--- config.mk ---
export PLATFORM = ihp-sg13g2
export DESIGN_NAME = blade_ignition_ctrl
export DESIGN_NICKNAME = d
export VERILOG_FILES = /design/src/rtl/blade_ignition_ctrl.sv
export SDC_FILE = /design/constraint.sdc
export NUM_CORES = 1
export LEC_CHECK = 0
export ABC_AREA = 1
export BUFFER_PORTS_ARGS = -buffer_cell sg13g2_buf_2
export CAP_MARGIN = 20
export CELL_PAD_IN_SITES_DETAIL_PLACEMENT = 1
export CELL_PAD_IN_SITES_GLOBAL_PLACEMENT = 2
export CORE_MARGIN = 22
export CORE_UTILIZATION = 25
export DETAILED_ROUTE_END_ITERATION = 10
export PLACE_DENSITY_LB_ADDON = 0.1
export SETUP_SLACK_MARGIN = 0.15
export SYNTH_ARGS = -nofsm -noshare
export SYNTH_HDL_FRONTEND = slang
export SYNTH_SLANG_ARGS = --single-unit
--- constraint.sdc ---
create_clock -name clk -period 3.6 [get_ports clk]
set_input_delay 0.72 -clock clk [delete_from_list [all_inputs] [get_ports clk]]
set_output_delay 0.72 -clock clk [all_outputs]
set_load 0.01 [all_outputs]
--- src/rtl/blade_ignition_ctrl.sv ---
// rtl/blade_ignition_ctrl.sv - blade length sequencer: validated length load, ignite/retract ramp FSM
module blade_ignition_ctrl #(
  parameter int MAX_CM   = 100,
  parameter int STEP_CM  = 5,
  parameter int TICK_DIV = 4,
  parameter int HILT_CM  = 10
) (
  input  logic        clk,
  input  logic        rst,
  input  logic        ignite,
  input  logic        retract,
  input  logic        load_valid,
  output logic        load_ready,
  input  logic [15:0] lengthL,
  input  logic [15:0] lengthR,
  input  logic [1:0]  bladeConfig,
  output logic [15:0] curL,
  output logic [15:0] curR,
  output logic [15:0] curH,
  output logic [1:0]  state,
  output logic        done,
  output logic        fault
);

  typedef enum logic [1:0] {
    S_OFF     = 2'd0,
    S_EXTEND  = 2'd1,
    S_ON      = 2'd2,
    S_RETRACT = 2'd3
  } state_t;

  localparam logic [15:0] TICK_LAST = 16'(TICK_DIV - 1);
  localparam logic [7:0]  MAX_CM8   = 8'(MAX_CM);
  localparam logic [7:0]  STEP8     = 8'(STEP_CM);

  state_t      st;
  logic [7:0]  cur_cm;
  logic [7:0]  tgt_cm;
  logic [7:0]  goal_cm;
  logic [1:0]  cfg;
  logic [15:0] tick;

  logic               load_acc;
  logic               req_bad;
  logic signed [31:0] req;
  logic [7:0]         req_cm;
  logic               step_now;
  logic [8:0]         up_sum;
  logic [8:0]         dn_lim;

  // Request decode: split metres/cm folded into one signed cm value, then saturated
  assign load_ready = (st == S_OFF) || (st == S_ON);
  assign load_acc   = load_valid && load_ready;
  assign req        = $signed({{16{lengthL[15]}}, lengthL}) * 32'sd100
                    + $signed({{16{lengthR[15]}}, lengthR});
  assign req_bad    = lengthL[15] | lengthR[15] | (req == 32'sd0) | (bladeConfig == 2'd0);
  assign req_cm     = (req > $signed(32'(MAX_CM))) ? MAX_CM8 : req[7:0];

  // Ramp arithmetic is one bit wider so a step past the goal is detected before clamping
  assign step_now = (tick == TICK_LAST);
  assign up_sum   = {1'b0, cur_cm} + {1'b0, STEP8};
  assign dn_lim   = {1'b0, goal_cm} + {1'b0, STEP8};

  // Output mapping: 100 cm is reported as 1 m 0 cm, anything shorter as 0 m n cm
  assign state = st;
  assign curL  = (cur_cm == 8'd100) ? 16'd1 : 16'd0;
  assign curR  = (cur_cm == 8'd100) ? 16'd0 : {8'd0, cur_cm};
  assign curH  = ((cfg == 2'd3) && (st != S_OFF)) ? 16'(HILT_CM) : 16'd0;

  // Sequencer: load handling, command decode and tick-paced ramp with registered pulses
  always_ff @(posedge clk or negedge rst) begin
    if (!rst) begin
      st      <= S_OFF;
      cur_cm  <= 8'd0;
      tgt_cm  <= 8'd0;
      goal_cm <= 8'd0;
      cfg     <= 2'd0;
      tick    <= 16'd0;
      done    <= 1'b0;
      fault   <= 1'b0;
    end else begin
      done  <= 1'b0;
      fault <= 1'b0;
      case (st)
        S_OFF: begin
          if (load_acc) begin
            if (req_bad) begin
              fault <= 1'b1;
            end else begin
              tgt_cm <= req_cm;
              cfg    <= bladeConfig;
            end
          end
          // ignite looks at the registers as they were before any same-cycle load
          if (ignite) begin
            if ((tgt_cm != 8'd0) && (cfg != 2'd0)) begin
              st      <= S_EXTEND;
              goal_cm <= tgt_cm;
              tick    <= 16'd0;
            end else begin
              fault <= 1'b1;
            end
          end
        end
        S_ON: begin
          if (load_acc) begin
            if (req_bad) begin
              fault <= 1'b1;
            end else begin
              tgt_cm <= req_cm;
              cfg    <= bladeConfig;
              if (!retract) begin
                if (req_cm > cur_cm) begin
                  st      <= S_EXTEND;
                  goal_cm <= req_cm;
                  tick    <= 16'd0;
                end else if (req_cm < cur_cm) begin
                  st      <= S_RETRACT;
                  goal_cm <= req_cm;
                  tick    <= 16'd0;
                end
              end
            end
          end
          if (retract) begin
            st      <= S_RETRACT;
            goal_cm <= 8'd0;
            tick    <= 16'd0;
          end
        end
        S_EXTEND: begin
          if (retract) begin
            st      <= S_RETRACT;
            goal_cm <= 8'd0;
            tick    <= 16'd0;
          end else if (step_now) begin
            tick <= 16'd0;
            if (up_sum >= {1'b0, goal_cm}) begin
              cur_cm <= goal_cm;
              st     <= S_ON;
              done   <= 1'b1;
            end else begin
              cur_cm <= up_sum[7:0];
            end
          end else begin
            tick <= tick + 16'd1;
          end
        end
        S_RETRACT: begin
          if (step_now) begin
            tick <= 16'd0;
            if ({1'b0, cur_cm} <= dn_lim) begin
              cur_cm <= goal_cm;
              st     <= (goal_cm == 8'd0) ? S_OFF : S_ON;
              done   <= 1'b1;
            end else begin
              cur_cm <= cur_cm - STEP8;
            end
          end else begin
            tick <= tick + 16'd1;
          end
        end
      endcase
    end
  end

endmodule

## After elaboration in Yosys (flattened, before gate mapping)

Index checks and enable logic that the tools add are counted.
Widths: inputs -> output; s select.

- Logic and storage cells: 114
- Bits of input ports: 39
- Flip-flop bits (word level): 46

- $lt $le $gt $ge: 5
- $mul: 1
- Bitwise gates (word level): 4
- Muxes and demuxes: 54
- Equality and inequality tests: 18
- Reduce and logical (&&, ||, !) cells: 19
- $add $sub $neg: 5

Operators with widths:

| operator | count |
|---|---|
| $mux 16 | 9 |
| $mux 8 | 15 |
| $pmux 16 s4 | 1 |
| $logic_not 32->1 | 1 |
| $mux 2 | 13 |
| $add 24x16->25 | 1 |
| $gt 25x8->1 const B | 1 |
| $pmux 8 s3 | 1 |
| $mul 16x6->22 const B | 1 |
| $add 8x3->9 const B | 2 |
| $add 16x1->16 const B | 1 |
| $eq 16x2->1 const B | 1 |
| $pmux 8 s2 | 1 |
| $ne 2x2->1 const B | 6 |
| $ne 3x3->1 const B | 4 |
| $mux 1 | 10 |
| $ge 9x8->1 | 1 |
| $le 8x9->1 | 1 |
| $reduce_and 9->1 | 1 |
| $eq 8x7->1 const B | 1 |
| $gt 8x8->1 | 1 |
| $logic_not 8->1 | 1 |
| $lt 8x8->1 | 1 |
| $pmux 2 s4 | 1 |
| 20 further kinds | 30 |

## Depth between registers and ports, before layout

Gate-level depths: netlist of run 1.

- Depth after elaboration: 11
- Gate-level depth with buffers: 47
- Gate-level depth less buffers: 45

## Least setup slack after synthesis of run 1

Ideal clock, no wire load.

- Path kind: in2reg
- Start: in lengthL[0]
- End: reg goal_cm[3]
- Stages: 43
- Slack: -0.215 ns
- Path buffers: 4
- Library setup time: 0.120 ns
- Arrival time: 3.695 ns
- Cell sequence: buf_8 -> inv_4 -> nand3_1 -> nand2_2 -> nand2_2 -> nand3b_1 -> buf_8 -> nand3_1 -> inv_1 -> a21oi_2 -> o21ai_1 -> nand2_2 -> nand2_2 -> nand3_1 -> nand2_1 -> nand2_2 -> nand2b_2 -> nand2_2 -> (+7 left out) -> nand2_1 -> xnor2_1 -> nor2_2 -> nand3_1 -> nand2_2 -> buf_8 -> nand2_1 -> nand2_2 -> nand2_2 -> nor2_1 -> nand2_2 -> nor2_2 -> nor2b_2 -> nor2_2 -> nor2_2 -> buf_4 -> nand3_1 -> nand2_1

- Word-level cells in the longest chain between the ends: 10
- Elaborated cells on any way between the ends: 18
- Classes of those cells: add/sub (1); mul (1); order compare (3); eq/ne (2); mux (7); bitwise (2); reduce/logical (2)

Ends and longest elaborated chain:

| element | line | RTL |
|---|---|---|
| start: declaration | 14 | `input logic [15:0] lengthL,` |
| $mul 16x6->22 * | 54 | `assign req = $signed({{16{lengthL[15]}}, lengthL}) * 32'sd100` |
| $add 24x16->25 * | 55 | `+ $signed({{16{lengthR[15]}}, lengthR});` |
| $gt 25x8->1 | 57 | `assign req_cm = (req > $signed(32'(MAX_CM))) ? MAX_CM8 : req[7:0];` |
| $mux 8 | 57 |  |
| $gt 8x8->1 or $mux 8 (tied branches) | 113, 117 |  |
| $mux 8 | 113 | `if (req_cm > cur_cm) begin` |
| $mux 8 | 107 | `if (req_bad) begin` |
| $mux 8 | 106 | `if (load_acc) begin` |
| $mux 8 | 125 | `if (retract) begin` |
| $pmux 8 s3 | 84 | `case (st)` |
| end signal: assignment | 98 | `goal_cm <= tgt_cm;` |
| end signal: assignment | 115 | `goal_cm <= req_cm;` |
| end signal: assignment | 119 | `goal_cm <= req_cm;` |
| end: declaration | 39 | `logic [7:0] goal_cm;` |

Mark *: on every way between the ends. The rest lies on a longest branch, timed or not. The select of a mux whose other input is x is not followed.
A chain may end at the register's enable or synchronous reset.

## Worst setup path in the final report of run 1

- Start: in lengthL[2]
- End: reg goal_cm[7]

Same word-level chain as after synthesis.

==> impl_metrics.env, run 1 <==
export IMPL_syn_avg_cell_area_um2=10.75
export IMPL_htreeDepth=3
export IMPL_post_drt_wl_per_cell_um=21.03
export IMPL_grt_pass1_wl_um=42390
export IMPL_slew_headroom=0.8356
export IMPL_synth_area_top_cells="dfrbpq_1, nand2_1, xnor2_1"
export IMPL_die_area_um2=61080
export IMPL_syn_inst=960
export IMPL_cp_data_required_time_ns=3.66
export IMPL_tapCellCount=0
export IMPL_hold_ws_ns=0.2965
export IMPL_rsz0062_at_grt="true"
export IMPL_postCtsHoldBufs=0
export IMPL_failed_checks="negative setup slack"
export IMPL_crit_fanout=8
export IMPL_place_area_um2=12020
export IMPL_tightestPinTransition_ns=0.4122
export IMPL_grt_pass1_vias=6840
export IMPL_dp_slack_ns=-0.8173
export IMPL_drc=0
export IMPL_critPathMaxStageDelay_ns=0.16
export IMPL_fmax_mhz=244.0
export IMPL_io_buffers=54
export IMPL_viasPerCell=5.043
export IMPL_synth_top_area_cell="dfrbpq_1"
export IMPL_detail_route_antenna_nets=0
export IMPL_synth_most_common_cell="nand2_1"
export IMPL_ys_flop_type="dfrbpq_1"
export IMPL_ys_top_cells_by_count="nand2_1, inv_1, nor2_1"
export IMPL_setup_violations=37
export IMPL_post_route_util=0.3214
export IMPL_dieHeight_um=247.1
export IMPL_firstDrtPassIters=4
export IMPL_root_buffer="buf_8"
export IMPL_drv_slew=0
export IMPL_layout_min_cycle_time_ns=4.098
export IMPL_synth_top_cell_area_share=0.2184
export IMPL_nets=1284
export IMPL_ys_types=33
export IMPL_setup_slack_ns=-0.4980
export IMPL_leakagePower_nw=1650
export IMPL_endpoint_kind="register"
export IMPL_antenna_found_initial=0
export IMPL_tns_ns=-14.40
export IMPL_fin_skew_ns=0.006932
export IMPL_initial_core_util=0.2536
export IMPL_vias=6279
export IMPL_wl_um=26180
export IMPL_grt_overflow_total=0
export IMPL_drt_iter0_markers=224
export IMPL_ys_ff_latch=46
export IMPL_fin_crit_sh=1.138
export IMPL_clock_latency_ns=0.18
export IMPL_hold_class="reg2reg"
export IMPL_cts_tree="done"
export IMPL_path_clk_slew_ns=0.03
export IMPL_criticalPathCategory="in2reg"
export IMPL_cp_start_kind="input pin"
export IMPL_crit_top_cell="nand2_2"
export IMPL_diodes=0
export IMPL_drv_fanout=0
export IMPL_floorplan_rows=53
export IMPL_coreArea_um2=40680
export IMPL_yosys_warnings=1
export IMPL_grt_max_degree=9
export IMPL_grtUsageTotal=0.05822
export IMPL_num_io_pins=92
export IMPL_crit_arrival_ns=4.16
export IMPL_p_per_area_nw_per_um2=238.1
export IMPL_maxCapViolCount=0
export IMPL_cts_made_buffers=9
export IMPL_status="finished, violations left"
export IMPL_drive_gt1_frac=0.1622
export IMPL_ir_drop_mv=8.628
export IMPL_die_width_um=247.1
export IMPL_final_cell_area_um2=13070
export IMPL_cts_max_path_buffers=2
export IMPL_dp_hpwl_um=22380
export IMPL_netlist_area_um2=10320
export IMPL_gp_congestion=0.4869
export IMPL_seq_area_frac_synth=0.2184
export IMPL_clock_sinks=46
export IMPL_cp_slowest_cell="nand3_1"
export IMPL_hold_viol_final=0
export IMPL_crit_buf_inv=8
export IMPL_area_delta_synth_final_pct=26.72
export IMPL_path_delay_family="simple AND/OR/NAND/NOR gates"
## layer usage
| metal | routed length [µm] | GRT usage | vias up |
|---|---|---|---|
| Metal5 | 0 | 0 | - |
| Metal4 | 126 | 0 | 0 |
| Metal3 | 10090 | 0.08338 | 25 |
| Metal2 | 15970 | 0.1579 | 2685 |
| Metal1 | - | - | 3569 |
## cell type report
class | count | area [µm²]
Timing Repair Buffer | 319 | 2823
Multi-Input combinational cell | 706 | 6760
Clock inverter | 2 | 10.89
Clock buffer | 9 | 212.3
Inverter | 126 | 743.9
Tie cell | 37 | 268.5
Fill cell | 3274 | 27600
Sequential cell | 46 | 2253
## state kept, by name (all words and copies together), names as in the netlist
name and flops:
tick 16, cur_cm 8, goal_cm 8, tgt_cm 8, cfg 2, state 2, done 1, fault 1
## logic make-up (layout without fill, tap and decap cells)
logic type,Yosys count,in the layout,share of synthesized area
other,1,37,0.0007035
and+or+nand+nor,484,484,0.3899
AOI/OAI and AO/OA,141,141,0.1287
buffers and inverters,207,456,0.1483
xor gates and xnor gates,81,81,0.1140
DFF,46,46,0.2184
## per-stage QoR
stage               cells  power (mW)
finish               1245       3.113
global route         1245       3.413
CTS                  1241       3.113
detailed placement   1193       2.680
global placement     1193       2.672
floorplan             996       2.173
## final timing paths
check                           slack (ns)         end  cells past startpoint        from
worst max-delay path                 -0.50  goal_cm[7]                     43  lengthL[2]
max in group asynchronous             2.09    tick[12]                      4         rst
worst min register to register        0.30   tgt_cm[7]                      1   tgt_cm[7]
worst min-delay path                  0.30   tgt_cm[7]                      1   tgt_cm[7]
min in group asynchronous             0.78   tgt_cm[0]                      1         rst
worst max register to register        1.14   cur_cm[1]                     18   cur_cm[0]
## timing repair
action                     in CTS  in global routing
gates resized for setup        60                 23
setup buffers                  37                  4
setup endpoints to repair      37                 37
pin swaps                      38                 22
## cell usage in the layout (no fill, tap or decap), types with 9 or more instances in the layout
| master | Yosys | routed |
|---|---|---|
| buf_1 | 61 | 236 |
| nand2_1 | 193 | 159 |
| inv_1 | 116 | 118 |
| nor2_1 | 95 | 86 |
| nand2_2 | 36 | 70 |
| o21ai_1 | 70 | 70 |
| buf_2 | 3 | 64 |
| xnor2_1 | 62 | 62 |
| nand3_1 | 61 | 61 |
| a21oi_1 | 55 | 48 |
| dfrbpq_1 | 46 | 46 |
| tielo | 1 | 37 |
| nor2b_1 | 22 | 21 |
| buf_8 | 10 | 20 |
| xor2_1 | 19 | 19 |
| nand4_1 | 16 | 16 |
| nand2b_1 | 16 | 16 |
| nor2_2 | 5 | 14 |
| nor3_1 | 12 | 10 |
| a22oi_1 | 9 | 9 |
## report_power, final
part	switching, mW	total [mW]	internal (mW)
sequential	0.118	1.02	0.902
clock	0.138	0.325	0.185
combinational	1.01	1.77	0.754
total	1.27	3.11	1.84
No activity file was read; power rests on OpenSTA's default activity.
==> run 2, diff against run 1 <==
==> constraint.sdc (replaced) <==
create_clock -name clk -period 5.25 [get_ports clk]
set_input_delay 1.05 -clock clk [delete_from_list [all_inputs] [get_ports clk]]
set_output_delay 1.05 -clock clk [all_outputs]
set_load 0.01 [all_outputs]
==> impl_metrics.env, run 2 (synthesis results as in run 1) <==
export IMPL_rsz0062_at_grt="false"
export IMPL_reg2reg_from="cur_cm[0]"
export IMPL_cts_max_path_buffers=2
export IMPL_crit_top_cell="nand2_2"
export IMPL_crit_arrival_ns=4.69
export IMPL_maxCapViolCount=0
export IMPL_wl_um=24640
export IMPL_tightestPinTransition_ns=0.3754
export IMPL_die_width_um=247.1
export IMPL_io_buffers=54
export IMPL_drt_iter0_markers=155
export IMPL_cp_start_kind="input pin"
export IMPL_vias=5523
export IMPL_detail_route_antenna_nets=0
export IMPL_drc=0
export IMPL_mostFrequentLayoutCell="nand2_1"
export IMPL_grtUsageTotal=0.05433
export IMPL_endpoint_kind="register"
export IMPL_leakagePower_nw=1797
export IMPL_cts_tree="done"
export IMPL_criticalPathCategory="in2reg"
export IMPL_postCtsHoldBufs=0
export IMPL_cp_slowest_cell="nand3b_1"
export IMPL_grt_max_degree=9
export IMPL_nets=1056
export IMPL_final_cell_area_um2=10810
export IMPL_hold_class="reg2reg"
export IMPL_slew_headroom=0.8503
export IMPL_num_io_pins=92
export IMPL_fillers=3249
export IMPL_critPathMaxStageDelay_ns=0.24
export IMPL_hold_viol_final=0
export IMPL_antenna_found_initial=0
export IMPL_setup_violations=0
export IMPL_initial_core_util=0.2536
export IMPL_tapCellCount=0
export IMPL_clock_sinks=46
export IMPL_floorplan_rows=53
export IMPL_grt_overflow_total=0
export IMPL_post_drt_wl_per_cell_um=24.23
export IMPL_fin_skew_ns=0.005223
export IMPL_gp_congestion=0.4922
export IMPL_place_area_um2=10470
export IMPL_path_clk_slew_ns=0.03
export IMPL_htreeDepth=3
export IMPL_tns_ns=0
export IMPL_clock_latency_ns=0.18
export IMPL_dp_slack_ns=0.1546
export IMPL_power_mw=1.936
export IMPL_hold_ws_ns=0.2975
export IMPL_root_buffer="buf_8"
export IMPL_cp_data_required_time_ns=5.31
export IMPL_fin_crit_sh=0.8824
export IMPL_diodes=0
export IMPL_holdCritStartpoint="tgt_cm[7]"
export IMPL_layout_min_cycle_time_ns=4.632
export IMPL_dieHeight_um=247.1
export IMPL_final_cell_mix="nand2_1, inv_1, nor2_1"
export IMPL_largest_reg_flops=16
export IMPL_drv_slew=0
export IMPL_area_delta_synth_final_pct=4.766
export IMPL_p_per_area_nw_per_um2=179.1
export IMPL_drv_fanout=0
export IMPL_drive_gt1_frac=0.1268
export IMPL_cts_made_buffers=9
export IMPL_fmax_mhz=215.9
export IMPL_coreArea_um2=40680
export IMPL_setup_slack_ns=0.6177
export IMPL_status="finished, final reports clean"
export IMPL_firstDrtPassIters=4
export IMPL_grt_pass1_wl_um=39210
export IMPL_viasPerCell=5.431
export IMPL_dp_hpwl_um=21290
export IMPL_ir_drop_mv=3.899
export IMPL_die_area_um2=61080
export IMPL_crit_fanout=8
export IMPL_grt_pass1_vias=6042
export IMPL_top_register="tick"
export IMPL_cp_startpoint="lengthL[0]"
-- run 2: cell types whose count changed in the layout (fill, tap and decap cells not counted), sizes merged --
cell	delta
buf	-228
-- run 2: power by group --
part	switching, mW	internal [mW]	total (mW)
Combinational	0.624	0.389	1.01
Sequential	0.0796	0.619	0.698
Clock	0.0962	0.127	0.225
Total	0.799	1.13	1.94
-- run 2: what timing repair did --
action,4_1_cts,5_1_grt
resized for setup,0,14
setup endpoints to repair,0,24
setup buffers,0,8
hold endpoints to repair,0,0
-- run 2: area by class of cell --
cell class,instances,area (µm²),area share
clock buffer,9,212.3,0.01964
clock inverter,2,10.89,0.001007
inverter,126,722.1,0.06681
multi-input combinational,706,6550,0.6060
sequential,46,2253,0.2085
tie,37,268.5,0.02484
timing repair buffer,91,791.1,0.07319
-- run 2: critical path, delay by kind of cell --
family                 cells  cell delay, ns
XOR/XNOR                   1            0.14
buffers and inverters      5            0.62
AO/OA/AOI/OAI              4            0.47
AND/OR/NAND/NOR           31            2.41
-- run 2: per-stage QoR --
step             util  instances
6_report       0.2657       1017
5_1_grt        0.2657       1017
3_5_place_dp   0.2575        998
2_1_floorplan       -        996
3_3_place_gp   0.2575        998
4_1_cts        0.2629       1009
-- run 2: worst paths after layout --
kind	end	slack, ns	cells after the start
worst max-delay path	goal_cm[3]	0.62	41
worst min-delay path	tgt_cm[7]	0.30	1
worst max register to register	cur_cm[1]	2.78	17
worst min register to register	tgt_cm[7]	0.30	1
max in group asynchronous	fault	3.15	5
min in group asynchronous	cur_cm[2]	1.10	1
-- run 2: layer usage --
layer / global-route usage / vias up / wire length (µm) / part of all wire
Metal2: 0.1473 / 2392 / 14820 / 0.60
Metal3: 0.07788 / 31 / 9635 / 0.39
Metal4: 0 / 0 / 184 / 0.0075
Metal1: - / 3100 / - / -
Metal5: 0 / - / 0 / 0
==> run 3, diff against run 2 <==
--- a/config.mk
+++ b/config.mk
@@ -6,13 +6,14 @@
 export NUM_CORES = 1
 export LEC_CHECK = 0
 export ABC_AREA = 1
-export BUFFER_PORTS_ARGS = -buffer_cell sg13g2_buf_2
 export CAP_MARGIN = 20
 export CELL_PAD_IN_SITES_DETAIL_PLACEMENT = 1
 export CELL_PAD_IN_SITES_GLOBAL_PLACEMENT = 2
 export CORE_MARGIN = 22
 export CORE_UTILIZATION = 25
 export DETAILED_ROUTE_END_ITERATION = 10
+export DONT_BUFFER_PORTS = 1
+export MAX_ROUTING_LAYER = Metal4
 export PLACE_DENSITY_LB_ADDON = 0.1
 export SETUP_SLACK_MARGIN = 0.15
 export SYNTH_ARGS = -nofsm -noshare
==> impl_metrics.env, run 3 (synthesis results as in run 1) <==
export IMPL_vias=5432
export IMPL_largest_reg_flops=16
export IMPL_place_area_um2=9901
export IMPL_ir_drop_mv=4.734
export IMPL_p_per_area_nw_per_um2=184.9
export IMPL_slew_headroom=0.7819
export IMPL_power_mw=1.875
export IMPL_io_buffers=0
export IMPL_wl_metal3_um=10140
export IMPL_die_area_um2=61080
export IMPL_tapCellCount=0
export IMPL_metal4WireLength_um=39
export IMPL_viasPerCell=5.742
export IMPL_clock_sinks=46
export IMPL_tightestPinTransition_ns=0.5469
export IMPL_fin_skew_ns=0.004778
export IMPL_drive_gt1_frac=0.06765
export IMPL_cts_tree="done"
export IMPL_cts_made_buffers=9
export IMPL_leakagePower_nw=1839
export IMPL_fin_crit_sh=0.8688
export IMPL_dp_hpwl_um=20750
export IMPL_status="finished, final reports clean"
export IMPL_drt_iter0_markers=169
export IMPL_maxCapViolCount=0
export IMPL_post_drt_wl_per_cell_um=25.96
export IMPL_hold_viol_final=0
export IMPL_cp_data_required_time_ns=5.31
export IMPL_root_buffer="buf_8"
export IMPL_cts_resized=0
export IMPL_clock_latency_ns=0.18
export IMPL_grt_pass1_vias=5978
export IMPL_initial_core_util=0.2536
export IMPL_detail_route_antenna_nets=0
export IMPL_setup_violations=0
export IMPL_drv_slew=0
export IMPL_floorplan_rows=53
export IMPL_fmax_mhz=219.2
export IMPL_firstDrtPassIters=4
export IMPL_multi_input_area_um2=6526
export IMPL_criticalPathCategory="in2reg"
export IMPL_die_width_um=247.1
export IMPL_endpoint_kind="register"
export IMPL_gp_congestion=0.6135
export IMPL_grt_overflow_total=0
export IMPL_antenna_found_initial=0
export IMPL_cts_max_path_buffers=2
export IMPL_wl_um=24560
export IMPL_layout_min_cycle_time_ns=4.561
export IMPL_grt_max_degree=47
export IMPL_grt_pass1_wl_um=38530
export IMPL_rsz0062_at_grt="false"
export IMPL_num_io_pins=92
export IMPL_mostFrequentLayoutCell="nand2_1"
export IMPL_register_area_um2=2253
export IMPL_crit_fanout=8
export IMPL_final_cell_mix="nand2_1, inv_1, nor2_1"
export IMPL_diodes=0
export IMPL_top_register="tick"
export IMPL_grtUsageTotal=0.07475
export IMPL_tns_ns=0
export IMPL_path_clk_slew_ns=0.03
export IMPL_cp_start_kind="input pin"
export IMPL_drv_fanout=0
export IMPL_coreArea_um2=40680
export IMPL_cts_setup_buffers=0
export IMPL_htreeDepth=3
export IMPL_critPathMaxStageDelay_ns=0.22
export IMPL_hold_class="reg2reg"
export IMPL_dieHeight_um=247.1
export IMPL_crit_arrival_ns=4.62
export IMPL_final_cell_area_um2=10140
export IMPL_postCtsHoldBufs=0
export IMPL_drc=0
export IMPL_area_delta_synth_final_pct=-1.723
export IMPL_crit_top_cell="nand2_2"
export IMPL_nets=985
export IMPL_wl_metal2_um=14380
export IMPL_cp_slowest_cell="nand3b_1"
export IMPL_fillers=3239
run 3: per-layer routing:
layer   vias up  part of all wire  GRT usage
Metal1     2964                 -          -
Metal2     2460              0.59     0.1408
Metal3        8              0.41    0.08150
Metal4        0            0.0016          0
Metal5        -                 0          -
run 3: worst max-delay path, delay by kind of cell:
family	cells	cell delay, ns
AO/OA/AOI/OAI	3	0.37
XOR/XNOR	2	0.22
buffers and inverters	4	0.38
AND/OR/NAND/NOR	35	2.60
run 3: power breakdown:
part           switching (mW)  internal [mW]
combinational           0.590          0.348
clock                  0.0972          0.127
sequential             0.0917          0.619
run 3: worst paths after layout:
| path | from | endpoint | slack [ns] | cells past startpoint |
|---|---|---|---|---|
| max | lengthL[0] | goal_cm[3] | 0.69 | 44 |
| min | tgt_cm[7] | tgt_cm[7] | 0.29 | 1 |
| max reg2reg | cur_cm[0] | cur_cm[1] | 2.65 | 18 |
| min reg2reg | tgt_cm[7] | tgt_cm[7] | 0.29 | 1 |
| max in group asynchronous | rst | tick[10] | 4.23 | 0 |
| min in group asynchronous | rst | cur_cm[3] | 0.97 | 0 |
run 3: final cells by class:
type | count | share of cell area
multi-input combinational | 706 | 0.6437
sequential | 46 | 0.2223
inverter | 126 | 0.07122
tie | 37 | 0.02649
clock buffer | 9 | 0.02094
timing repair buffer | 20 | 0.01432
clock inverter | 2 | 0.001074
run 3: stage by stage:
stage | std cells | setup slack [ns] | hold slack, ns | util
floorplan | 996 | 1.105 | 0.2671 | -
global placement | 933 | 0.4196 | 0.2855 | 0.2434
detailed placement | 933 | 0.3671 | 0.2817 | 0.2434
CTS | 944 | 0.5645 | 0.2917 | 0.2489
global route | 946 | 0.1777 | 0.3009 | 0.2493
finish | 946 | 0.6890 | 0.2878 | 0.2493
